<file path="config.mk">
export PLATFORM = ihp-sg13g2
export DESIGN_NAME = dmem_arbiter
export DESIGN_NICKNAME = d
export VERILOG_FILES = /design/src/rtl/dmem_arbiter.sv
export SDC_FILE = /design/constraint.sdc
export NUM_CORES = 1
export LEC_CHECK = 0
export BUFFER_PORTS_ARGS = -buffer_cell sg13g2_buf_2
export CAP_MARGIN = 20
export CORE_MARGIN = 20
export CORE_UTILIZATION = 55
export DETAILED_ROUTE_END_ITERATION = 8
export GPL_ROUTABILITY_DRIVEN = 1
export PLACE_DENSITY = 0.95
export SYNTH_ARGS = -nofsm -noshare
export SYNTH_HDL_FRONTEND = slang
export SYNTH_SLANG_ARGS = --single-unit
</file>
<file path="constraint.sdc">
create_clock -name Clk -period 3.08 [get_ports Clk]
set_input_delay 0.308 -clock Clk [delete_from_list [all_inputs] [get_ports Clk]]
set_output_delay 0.308 -clock Clk [all_outputs]
set_load 0.005 [all_outputs]
</file>
<file path="src/rtl/dmem_arbiter.sv">
// dmem_arbiter
// Shares one single-port, byte-addressed, big-endian 16-bit data memory between
// port 0 (CPU load/store unit) and port 1 (debug/DMA loader). Each access runs
// IDLE -> ACCESS -> RESP, so the winner sees ack two cycles after its request
// is sampled, and at most one access completes every three cycles.
// Optional feature: define DMEM_ARB_RR_EN for round-robin conflict resolution;
// without it, port 0 always wins a conflict.
module dmem_arbiter #(
  parameter int ADDR_W    = 16,
  parameter int DATA_W    = 16,
  parameter int MEM_BYTES = 128
) (
  input  logic              Clk,
  input  logic              Reset,
  input  logic              req0,
  input  logic [ADDR_W-1:0] addr0,
  input  logic [DATA_W-1:0] wdata0,
  input  logic              we0,
  input  logic              req1,
  input  logic [ADDR_W-1:0] addr1,
  input  logic [DATA_W-1:0] wdata1,
  input  logic              we1,
  output logic              ack0,
  output logic [DATA_W-1:0] rdata0,
  output logic              err0,
  output logic              ack1,
  output logic [DATA_W-1:0] rdata1,
  output logic              err1,
  output logic [ADDR_W-1:0] mem_adresa,
  output logic [DATA_W-1:0] mem_WD,
  output logic              mem_MemWrite,
  output logic              mem_MemRead,
  input  logic [DATA_W-1:0] mem_ReadData,
  output logic              busy
);

  typedef enum logic [1:0] {
    ST_IDLE   = 2'd0,
    ST_ACCESS = 2'd1,
    ST_RESP   = 2'd2
  } state_t;

  // Highest byte address whose word still fits entirely inside the memory.
  localparam logic [ADDR_W-1:0] LAST_WORD_ADDR = ADDR_W'(MEM_BYTES - 2);

  state_t            state_q, state_d;
  logic [ADDR_W-1:0] addr_q, addr_d;
  logic [DATA_W-1:0] wdata_q, wdata_d;
  logic              we_q, we_d;
  logic              port_q, port_d;
  logic              ack0_q, ack0_d, ack1_q, ack1_d;
  logic              err0_q, err0_d, err1_q, err1_d;
  logic [DATA_W-1:0] rdata0_q, rdata0_d, rdata1_q, rdata1_d;
  logic              grant_s;
  logic              in_range_s;
  logic              access_s;
  logic [DATA_W-1:0] rd_val_s;

  assign in_range_s = (addr_q <= LAST_WORD_ADDR);
  assign access_s   = (state_q == ST_ACCESS);

`ifdef DMEM_ARB_RR_EN
  logic last_gnt_q, last_gnt_d;

  // Remember the most recent grant so the next conflict favours the other port.
  always_comb begin
    last_gnt_d = last_gnt_q;
    if ((state_q == ST_IDLE) && (req0 || req1)) begin
      last_gnt_d = grant_s;
    end else begin
      last_gnt_d = last_gnt_q;
    end
  end

  // Round-robin history register; after reset port 1 counts as last served.
  always_ff @(posedge Clk) begin
    if (Reset) begin
      last_gnt_q <= 1'b1;
    end else begin
      last_gnt_q <= last_gnt_d;
    end
  end
`endif

  // Choose the port to serve when at least one request is present.
  always_comb begin
    grant_s = 1'b0;
    if (req0 && req1) begin
`ifdef DMEM_ARB_RR_EN
      grant_s = ~last_gnt_q;
`else
      grant_s = 1'b0;
`endif
    end else if (req1) begin
      grant_s = 1'b1;
    end else begin
      grant_s = 1'b0;
    end
  end

  // Sequence one access: latch the request, run the memory cycle, then respond.
  always_comb begin
    state_d  = state_q;
    addr_d   = addr_q;
    wdata_d  = wdata_q;
    we_d     = we_q;
    port_d   = port_q;
    ack0_d   = 1'b0;
    ack1_d   = 1'b0;
    err0_d   = 1'b0;
    err1_d   = 1'b0;
    rdata0_d = rdata0_q;
    rdata1_d = rdata1_q;
    // Out-of-range accesses and writes never take data from the memory.
    rd_val_s = (!we_q && in_range_s) ? mem_ReadData : {DATA_W{1'b0}};
    case (state_q)
      ST_IDLE: begin
        if (req0 || req1) begin
          state_d = ST_ACCESS;
          port_d  = grant_s;
          addr_d  = grant_s ? addr1  : addr0;
          wdata_d = grant_s ? wdata1 : wdata0;
          we_d    = grant_s ? we1    : we0;
        end else begin
          state_d = ST_IDLE;
        end
      end
      ST_ACCESS: begin
        // Response flops load here so ack/err/rdata are visible in RESP.
        state_d = ST_RESP;
        if (port_q) begin
          ack1_d = 1'b1;
          err1_d = ~in_range_s;
          if (!we_q || !in_range_s) begin
            rdata1_d = rd_val_s;
          end else begin
            rdata1_d = rdata1_q;
          end
        end else begin
          ack0_d = 1'b1;
          err0_d = ~in_range_s;
          if (!we_q || !in_range_s) begin
            rdata0_d = rd_val_s;
          end else begin
            rdata0_d = rdata0_q;
          end
        end
      end
      ST_RESP: begin
        state_d = ST_IDLE;
      end
      default: begin
        state_d = ST_IDLE;
      end
    endcase
  end

  // State and response registers; reset abandons any access in flight.
  always_ff @(posedge Clk) begin
    if (Reset) begin
      state_q  <= ST_IDLE;
      addr_q   <= {ADDR_W{1'b0}};
      wdata_q  <= {DATA_W{1'b0}};
      we_q     <= 1'b0;
      port_q   <= 1'b0;
      ack0_q   <= 1'b0;
      ack1_q   <= 1'b0;
      err0_q   <= 1'b0;
      err1_q   <= 1'b0;
      rdata0_q <= {DATA_W{1'b0}};
      rdata1_q <= {DATA_W{1'b0}};
    end else begin
      state_q  <= state_d;
      addr_q   <= addr_d;
      wdata_q  <= wdata_d;
      we_q     <= we_d;
      port_q   <= port_d;
      ack0_q   <= ack0_d;
      ack1_q   <= ack1_d;
      err0_q   <= err0_d;
      err1_q   <= err1_d;
      rdata0_q <= rdata0_d;
      rdata1_q <= rdata1_d;
    end
  end

  // Memory strobes are decoded from registered state; Reset gates the write
  // combinationally so a write caught in ACCESS never reaches the memory.
  assign mem_adresa   = access_s ? addr_q  : {ADDR_W{1'b0}};
  assign mem_WD       = access_s ? wdata_q : {DATA_W{1'b0}};
  assign mem_MemWrite = access_s & we_q & in_range_s & ~Reset;
  assign mem_MemRead  = access_s & ~we_q & in_range_s;
  assign busy         = (state_q != ST_IDLE);

  assign ack0   = ack0_q;
  assign ack1   = ack1_q;
  assign err0   = err0_q;
  assign err1   = err1_q;
  assign rdata0 = rdata0_q;
  assign rdata1 = rdata1_q;

endmodule

</file>
* After elaboration in Yosys (flattened, before gate mapping) *
Cells that the tools add are included.

word-level totals
  register bits after elaboration = 72
  output and inout port bits = 71
  word-level logic and storage cells = 49
  input bits = 86

cells by class
  equality and inequality tests = 1
  bitwise gates (word level) = 10
  $lt $le $gt $ge = 1
  reductions and logical operators = 14
  mux-type cells = 12

operators with widths
  cell                 number
  $mux 16              5
  $le 16x7->1 const B  1
  $mux 1               6
  $reduce_and 3->1     2
  $reduce_or 3->1      2
  $and 1x1->1          5
  $not 1->1            5
  $pmux 2 s2           1
  $eq 2x1->1 const B   1
  $logic_and 1x1->1    2
  $logic_not 1->1      2
  $logic_not 2->1      1
  $logic_or 1x1->1     2
  $reduce_and 2->1     1
  $reduce_bool 2->1    1
  $reduce_or 2->1      1

* Longest topological paths before layout *
Gate-level depths: netlist (run 1).

  depth after elaboration = 4
  gate-level depth with buffers = 7

* Worst setup path after synthesis (run 1) *
OpenSTA, ideal clock, no wires.

  path kind = register -> output
  start = register addr_q[7]
  end = output port mem_MemWrite
  cell stages (with the launch flop) = 7
  path slack = 1893 ps
  data arrival time = 879 ps
  path buffers = 2
  path through = dfrbpq_1 nor4_2 nand3_1 buf_4 buf_2 nor2_1 and3_1

between the ends
  longest elaborated chain between the ends = 3

RTL lines
  item                      RTL line  RTL
  start, declared           47        logic [ADDR_W-1:0] addr_q, addr_d;
  start signal, assigned    162       addr_q <= {ADDR_W{1'b0}};
  start signal, assigned    174       addr_q <= addr_d;
  $le 16x7->1               59        assign in_range_s = (addr_q <= LAST_WORD_ADDR);
  $and 1x1->1 (2 in a row)  191       assign mem_MemWrite = access_s & we_q & in_range_s & ~Reset;
  end, declared             31        output logic mem_MemWrite,

No other way between the ends.

* Worst setup path in the final report (run 1) *
  start = register addr_q[8]
  end = output port mem_MemWrite

The elaborated chain is that of the path after synthesis.

==> results of run 1 <==
==> kinds of logic (layout without fill, tap and decap cells) <==
| kind of cell | Yosys count | after routing | share of synthesized area (%) |
|---|---|---|---|
| and+or+nand+nor | 206 | 206 | 25.29 |
| buffers and inverters | 49 | 233 | 5.916 |
| DFF | 72 | 72 | 50.89 |
| AOI/OAI and AO/OA | 6 | 6 | 0.7853 |
| other | 1 | 72 | 0.1047 |
| muxes | 65 | 65 | 17.02 |
==> synth_stat cells <==
cell type / n / area, um2
nand3_1: 2 / 18.14
nor2b_1: 38 / 344.7
and3_1: 1 / 12.70
o21ai_1: 4 / 36.29
buf_2: 5 / 45.36
dfrbpq_1: 72 / 3527
and2_1: 34 / 308.4
nand4_1: 1 / 10.89
a21oi_1: 2 / 18.14
nor3_1: 51 / 462.7
nor2_1: 75 / 544.3
nor4_1: 1 / 10.89
tiehi: 1 / 7.258
nand2b_1: 2 / 18.14
buf_4: 3 / 43.55
buf_1: 22 / 159.7
mux2_1: 65 / 1179
buf_8: 1 / 23.59
buf_16: 1 / 45.36
inv_1: 17 / 92.53
nor4_2: 1 / 21.77
==> layer usage <==
layer   vias up  global-route usage, %
Metal5        -                      0
Metal4        2                      0
Metal3      116                  12.56
Metal2     1557                  29.24
Metal1     1787                      -
==> how the worst max path moves through the flow <==
stage,cells past startpoint,startpoint,to,slack (ns)
final,5,addr_q[8],mem_MemWrite,1.38
after global routing,5,state_q[0],mem_adresa[3],1.25
after CTS,5,state_q[0],mem_adresa[3],1.36
after detailed placement,8,req0,addr_q[11],1.61
after global placement,6,req1,addr_q[1],1.69
after floorplan,6,addr_q[7],mem_MemWrite,1.89
==> flip-flops by register name, summed over array words and instances, names as in the netlist <==
signal,cells
state_q,2
addr_q,16
err1,1
wdata_q,16
rdata0,16
ack0,1
err0,1
port_q,1
ack1,1
we_q,1
rdata1,16
==> layout by cell type, fill, tap and decap left out, drive strengths merged <==
master | synthesis | final
a21oi | 2 | 2
nor4 | 2 | 2
nand2b | 2 | 2
and2 | 34 | 34
nor2 | 75 | 75
and3 | 1 | 1
nand3 | 2 | 2
nor2b | 38 | 38
inv | 17 | 25
nand4 | 1 | 1
o21ai | 4 | 4
tiehi | 1 | 72
dfrbpq | 72 | 72
buf | 32 | 208
nor3 | 51 | 51
mux2 | 65 | 65
==> stage by stage <==
step                      hold WS [ns]  cells  cell area, um2
after floorplan                 0.2810    470            7446
after global placement          0.3032    629            8798
after detailed placement        0.3024    629            8798
after CTS                       0.1880    654            9233
after global routing            0.1900    654            9233
final                           0.2007    654            9233
==> critical path, stage by stage (launching register included) <==
cell      delay [ns]
dfrbpq_1        0.20
nor4_2          0.16
nand3_1         0.25
nor2_1          0.18
and3_1          0.17
buf_2           0.08
==> cell type report <==
cell class	count	area (um2)	share of cell area, %
Sequential cell	72	3527	38.20
Multi-Input combinational cell	277	2987	32.34
Timing Repair Buffer	191	1669	18.08
Tie cell	72	522.5	5.659
Clock buffer	17	391.9	4.244
Inverter	17	92.53	1.002
Clock inverter	8	43.55	0.4716
==> report_power, final <==
group | switching [W] | internal, W
Combinational | 0.000132 | 0.000120
Clock | 0.000252 | 0.000399
Sequential | 0.0000226 | 0.00133
==> results.yml, run 1 <==
outcome:
  status: "finished with violations"
  violations: "max-fanout violations"
placement:
  dp_slack_ns: 1.614
  port_buffers: 156
  gp_congestion: 0.6060
  dp_hpwl_um: 13730
drt:
  first_pass_iters: 4
  post_drt_wl_per_cell_um: 25.74
  via_per_inst: 5.294
  vias: 3462
  routed_wl_um: 16830
  wl_metal3_um: 6204
  routed-wl-metal4_um: 831
  metal2Wirelength_um: 9770
  top_layer: "Metal5"
  drt_iter0_drc: 176
  postRouteAntennaNets: 0
  drc: 0
sta:
  maxSlewHeadroom_pct: 86.82
  tightest_slew_ns: 0.3306
  max_freq_ghz: 0.5888
  setup-tns-final_ns: 0
  drv_fanout: 1
  period_needed_ns: 1.699
  setup_viol: 0
  fin_skew_ns: 0.006077
  slew_viol_final: 0
  hold_viol_final: 0
  finalCritPeriodShare_pct: 55.15
  rsz0062_at_grt: "false"
  setup_ws_ns: 1.382
synthesis:
  syn_area_um2: 6931
  synth_cell_types: 21
  seq_area_frac_synth_pct: 50.89
  syn_avg_cell_area_um2: 17.37
  syn_inst: 399
  yosysWarnings: 1
  synth_seq_cells: 72
min_path:
  worstHoldPathType: "primary input to flop"
  whs_endpoint: "port_q"
  hp-start: "req1"
  hold_depth: 3
die:
  taps: 0
  start_util_pct: 58.55
  rows: 28
  design.core.area_um2: 11840
  die_x_um: 152.3
  die_h_um: 152.3
  dieArea_um2: 23180
  ios: 157
clock_network:
  cts_buffer_depth: 2
  cts_tree: "built"
  worstSkewPairLatency_ns: 0.33
  cts_setup_buffers: 0
  holdBufCountCts: 0
  htree_levels: 4
  cts_made_buffers: 17
  cts_num_sinks: 72
  cts.clk_slew.worst_paths_ns: 0.03
  cts_root_buffer: "buf_4"
  cts_resized: 0
cells_and_area:
  area_growth_pct: 33.22
  num-fill-cells: 484
  fin_util_pct: 78.00
  finalNetCount: 734
  drive_above_1_share_pct: 26.61
  n_antenna_cell: 0
grt:
  antenna_found_initial: 0
  grt_pass1_vias: 3564
  grt.total_usage_pct: 9.925
  grt_first_pass_wirelength_um: 25370
  grt_max_degree: 17
  grt.overflow.total: 0
worst_setup_path:
  crit_path_end_kind: "output port"
  critical_path_arrival_ns: 1.39
  r2r_end: "rdata0[1]"
  crit_required_ns: 2.77
  startpoint_type: "flop"
  path_max_fanout: 6
  timing.rr.start: "addr_q[8]"
  timing_worst_setup_path_type: "flop to output port"
  rr_worst_depth: 5
  r2r_slack_ns: 1.57
power:
  total_power_w: 0.002258
  p_leak_nw: 230.8
  cellPowerDensity_nw_per_um2: 244.6
  vdd_drop_max_mv: 2.135
run:
  cap_violations: 0
No activity file was read; power rests on OpenSTA's default activity.
==> inputs of run 2 (changes only) <==
--- a/config.mk
+++ b/config.mk
@@ -8,10 +8,10 @@
 export BUFFER_PORTS_ARGS = -buffer_cell sg13g2_buf_2
 export CAP_MARGIN = 20
 export CORE_MARGIN = 20
-export CORE_UTILIZATION = 55
+export CORE_UTILIZATION = 51
 export DETAILED_ROUTE_END_ITERATION = 8
 export GPL_ROUTABILITY_DRIVEN = 1
-export PLACE_DENSITY = 0.95
+export PLACE_DENSITY = 0.9
 export SYNTH_ARGS = -nofsm -noshare
 export SYNTH_HDL_FRONTEND = slang
 export SYNTH_SLANG_ARGS = --single-unit
==> constraint.sdc (replaced) <==
create_clock -name Clk -period 1.7 [get_ports Clk]
set_input_delay 0.17 -clock Clk [delete_from_list [all_inputs] [get_ports Clk]]
set_output_delay 0.17 -clock Clk [all_outputs]
set_load 0.005 [all_outputs]
==> run 2 against run 1 <==
  * The flow still finishes with violations (max-fanout violations)
  * Global-route usage decreased by 1.0 points
  * Core utilization decreased by 7.2 points
  * Worst setup slack got worse by 1.2 ns
  * First-iteration DRC count decreased by 5.1%
  * Count of clock-buffer cells in the layout unchanged
  * Sequential cell count unchanged
  * Die area increased by 5.8%
  * Final cell count increased by 1.1%
  * Design area increased by 1.0%
  * Clock skew decreased by 0.0016 ns
  * Highest routed layer is now Metal4
  * Combinational power increased by 83%
==> results.yml, run 2 (synthesized netlist as in run 1, its figures left out) <==
grt:
  grt.overflow.total: 0
  grt.total_usage_pct: 8.909
  antenna_found_initial: 0
  grt_max_degree: 17
  grt_pass1_vias: 3442
  grt_first_pass_wirelength_um: 23940
drt:
  vias: 3323
  postRouteAntennaNets: 0
  post_drt_wl_per_cell_um: 24.27
  drc: 0
  via_per_inst: 5.027
  first_pass_iters: 4
  routed_wl_um: 16040
  drt_iter0_drc: 167
die:
  dieArea_um2: 24520
  die_x_um: 156.6
  die_h_um: 156.6
  rows: 30
  taps: 0
  start_util_pct: 52.62
  design.core.area_um2: 13170
  ios: 157
run:
  cap_violations: 0
worst_setup_path:
  crit_required_ns: 1.53
  timing_worst_setup_path_type: "flop to output port"
  path_max_fanout: 5
  startpoint_type: "flop"
  crit_path_end_kind: "output port"
  critical_path_arrival_ns: 1.36
sta:
  slew_viol_final: 0
  fin_skew_ns: 0.004431
  drv_fanout: 1
  rsz0062_at_grt: "false"
  finalCritPeriodShare_pct: 90.01
  setup-tns-final_ns: 0
  whs_ns: 0.04013
  max_freq_ghz: 0.6535
  period_needed_ns: 1.530
  tightest_slew_ns: 0.3921
  maxSlewHeadroom_pct: 84.36
  setup_viol: 0
  hold_viol_final: 0
power:
  p_leak_nw: 298.6
  swShare_pct: 17.62
  cellPowerDensity_nw_per_um2: 437.8
  vdd_drop_max_mv: 5.350
  clkPwrFrac_pct: 28.6
  p_switching_w: 0.0007193
  total_power_w: 0.004083
  p_comb_share_pct: 11.3
  power.internal_w: 0.003364
  p_seq_share_pct: 60.1
clock_network:
  cts_setup_buffers: 0
  cts.clk_slew.worst_paths_ns: 0.03
  cts_resized: 0
  worstSkewPairLatency_ns: 0.33
  cts_made_buffers: 17
  holdBufCountCts: 0
  cts_tree: "built"
  cts_buffer_depth: 2
  htree_levels: 4
  cts_num_sinks: 72
  cts_root_buffer: "buf_4"
placement:
  port_buffers: 156
  gp_congestion: 0.5807
  dp_hpwl_um: 13470
outcome:
  status: "finished with violations"
  violations: "max-fanout violations"
cells_and_area:
  drive_above_1_share_pct: 27.69
  n_antenna_cell: 0
  finalNetCount: 741
  area_growth_pct: 34.58
  final_common_cell: "buf_2"
  fin_util_pct: 70.81
  most-common-layout-cells: "161 x buf_2, 75 x nor2_1, 72 x dfrbpq_1, 72 x tiehi, 65 x mux2_1"
min_path:
  worstHoldPathType: "primary input to flop"
-- run 2: cell count changes in the layout (fill, tap and decap cells not counted) --
cell | before | now
nor2b_2 | 0 | 1
buf_4 | 1 | 3
buf_1 | 35 | 34
buf_2 | 156 | 161
buf_8 | 16 | 17
nor2b_1 | 38 | 37
-- run 2: layout make-up --
type / count / area, um2
Timing Repair Buffer: 198 / 1760
Multi-Input combinational cell: 277 / 2990
Sequential cell: 72 / 3527
Clock inverter: 8 / 43.55
Clock buffer: 17 / 391.9
Fill cell: 630 / 3845
Inverter: 17 / 92.53
Tie cell: 72 / 522.5
-- run 2: worst paths after layout --
| kind | from | cells past startpoint | slack [ns] | to |
|---|---|---|---|---|
| worst min register to register | wdata_q[1] | 2 | 0.31 | wdata_q[1] |
| worst min-delay path | req1 | 3 | 0.04 | port_q |
| worst max-delay path | addr_q[7] | 6 | 0.17 | mem_MemWrite |
| worst max register to register | addr_q[7] | 5 | 0.32 | rdata0[12] |
-- run 2: power groups by stage --
stage | Clock (W) | Combinational, W | Sequential [W]
floorplan | 0 | 0.000289 | 0.00246
global placement | 0 | 0.000443 | 0.00247
detailed placement | 0 | 0.000457 | 0.00248
CTS | 0.00119 | 0.000460 | 0.00245
global route | 0.00125 | 0.000514 | 0.00246
finish | 0.00117 | 0.000461 | 0.00245
-- run 2: layer usage --
layer | share of wire, % | wire length [um] | track usage [%] | vias to the layer above
Metal1 | - | - | - | 1806
Metal2 | 58 | 9383 | 25.07 | 1445
Metal5 | 0 | 0 | 0 | -
Metal3 | 38 | 6153 | 12.16 | 72
Metal4 | 3.2 | 507 | 0 | 0
-- run 2: stage by stage --
| stage | instance area (um2) | setup slack (ns) | cells |
|---|---|---|---|
| after global routing | 9328 | 0.05795 | 661 |
| after global placement | 8889 | 0.3744 | 636 |
| after floorplan | 7446 | 0.5737 | 470 |
| final | 9328 | 0.1698 | 661 |
| after detailed placement | 8889 | 0.3046 | 636 |
| after CTS | 9324 | 0.1242 | 661 |
-- run 2: worst max-delay path, stage by stage, from the launching register on --
cell and delay (ns):
dfrbpq_1 0.20, nor4_2 0.16, nand3_1 0.18, buf_1 0.16, nor2_1 0.12, and3_1 0.14, buf_2 0.08
==> inputs of run 3 (changes only) <==
--- a/config.mk
+++ b/config.mk
@@ -8,10 +8,11 @@
 export BUFFER_PORTS_ARGS = -buffer_cell sg13g2_buf_2
 export CAP_MARGIN = 20
 export CORE_MARGIN = 20
-export CORE_UTILIZATION = 51
+export CORE_UTILIZATION = 25
+export CTS_CLUSTER_DIAMETER = 50
 export DETAILED_ROUTE_END_ITERATION = 8
 export GPL_ROUTABILITY_DRIVEN = 1
-export PLACE_DENSITY = 0.9
+export PLACE_DENSITY = 0.53
 export SYNTH_ARGS = -nofsm -noshare
 export SYNTH_HDL_FRONTEND = slang
 export SYNTH_SLANG_ARGS = --single-unit
==> run 3 against run 2 <==
  * The flow still finishes with violations (max-fanout violations)
  * Critical path depth shrank 1
  * Worst setup slack better by 0.025 ns
  * Combinational power grew 2%
  * Non-clock buffer count grew 1
  * Hold slack improved by 0.036 ns
  * First-iteration DRC count fell by 37%
  * Clock skew up 0.0026 ns
  * Sequential power is essentially flat
  * Fmax up 1.7%
  * Critical endpoint is now mem_adresa[10]
  * Largest cell class unchanged
==> results.yml, run 3 (synthesized netlist as in run 1, its figures left out) <==
drt:
  via_per_inst: 4.921
  first_pass_iters: 4
  vias: 3258
  drc: 0
  drt_iter0_drc: 106
  post_drt_wl_per_cell_um: 26.67
  postRouteAntennaNets: 0
  routed_wl_um: 17660
die:
  dieArea_um2: 42640
  design.core.area_um2: 26990
  die_h_um: 206.5
  taps: 0
  die_x_um: 206.5
  start_util_pct: 25.68
  rows: 43
  ios: 157
grt:
  grt_max_degree: 17
  antenna_found_initial: 0
  grt_first_pass_wirelength_um: 26090
  grtUsagemetal4_pct: 0
  grt_pass1_vias: 3680
  metal3_usage_pct: 8.297
  metal2_usage_pct: 14.95
  grt.overflow.total: 0
  grt.total_usage_pct: 5.621
  busiest_layer: "Metal2"
cells_and_area:
  drive_above_1_share_pct: 27.49
  area_growth_pct: 39.87
  finalNetCount: 742
  n_antenna_cell: 0
  final_common_cell: "buf_2"
  most-common-layout-cells: "161 x buf_2, 75 x nor2_1, 72 x dfrbpq_1, 72 x tiehi, 65 x mux2_1"
worst_setup_path:
  critical_path_arrival_ns: 1.34
  startpoint_type: "flop"
  worstSetupStartpoint: "state_q[0]"
  crit_required_ns: 1.53
  crit_path_end_kind: "output port"
  path_max_fanout: 8
  timing_worst_setup_path_type: "flop to output port"
  timing.rr.start: "addr_q[14]"
sta:
  setup_viol: 0
  setup-tns-final_ns: 0
  maxSlewHeadroom_pct: 88.53
  period_needed_ns: 1.505
  tightest_slew_ns: 0.2877
  finalCritPeriodShare_pct: 88.53
  fin_skew_ns: 0.007012
  rsz0062_at_grt: "false"
  max_freq_ghz: 0.6644
  slew_viol_final: 0
  hold_viol_final: 0
  drv_fanout: 1
clock_network:
  cts_root_buffer: "buf_8"
  cts_tree: "built"
  worstSkewPairLatency_ns: 0.30
  htree_levels: 4
  cts_buffer_depth: 2
  cts_resized: 1
  cts_num_sinks: 72
  cts_made_buffers: 17
  cts_setup_buffers: 0
  cts.clk_slew.worst_paths_ns: 0.03
  holdBufCountCts: 0
power:
  vdd_drop_max_mv: 3.822
  cellPowerDensity_nw_per_um2: 510.6
  total_power_w: 0.004950
  p_leak_nw: 1133
outcome:
  violations: "max-fanout violations"
  status: "finished with violations"
placement:
  dp_hpwl_um: 14660
  gp_congestion: 0.5565
  port_buffers: 156
min_path:
  worstHoldPathType: "primary input to flop"
  hp-start: "req1"
run:
  cap_violations: 0
[run 3: stage by stage]
| stage | instance area, um2 | std cells | setup slack, ns | hold slack, ns | util (%) |
|---|---|---|---|---|---|
| after floorplan | 7446 | 470 | 0.5737 | 0.2810 | - |
| after CTS | 9694 | 662 | 0.1323 | 0.06625 | 35.91 |
| after global routing | 9694 | 662 | 0.02693 | 0.06575 | 35.91 |
| after global placement | 8898 | 637 | 0.3175 | 0.3037 | 32.96 |
| after detailed placement | 8898 | 637 | 0.2248 | 0.3032 | 32.96 |
| final | 9694 | 662 | 0.1950 | 0.07615 | 35.91 |
[run 3: final timing paths]
kind / end / slack (ns) / cells past startpoint
min: port_q / 0.08 / 3
min reg2reg: wdata_q[4] / 0.31 / 2
max reg2reg: rdata1[11] / 0.25 / 7
max: mem_adresa[10] / 0.19 / 5
[run 3: area by class of cell]
cell class | count | area (um2)
tie | 72 | 522.5
timing repair buffer | 199 | 1769
clock buffer | 17 | 749.3
inverter | 17 | 92.53
fill | 1769 | 17300
clock inverter | 8 | 43.55
sequential | 72 | 3527
multi-input combinational | 277 | 2990
[run 3: metal layers]
metal / up-vias / wire [um] / share of wire [%]
Metal2: 1435 / 10300 / 58
Metal4: 0 / 99 / 0.56
Metal3: 18 / 7252 / 41
Metal1: 1805 / - / -
Metal5: - / 0 / 0
[run 3: worst max-delay path, stage by stage (launching register included)]
cell	delay, ns
dfrbpq_1	0.20
nor2b_2	0.22
buf_1	0.20
buf_1	0.20
and2_1	0.14
buf_2	0.09
[run 3: power breakdown]
group | total, W | internal, W | switching [W]
combinational | 0.000470 | 0.000232 | 0.000238
clock | 0.00202 | 0.00142 | 0.000602
sequential | 0.00246 | 0.00242 | 0.0000397
total | 0.00495 | 0.00407 | 0.000880
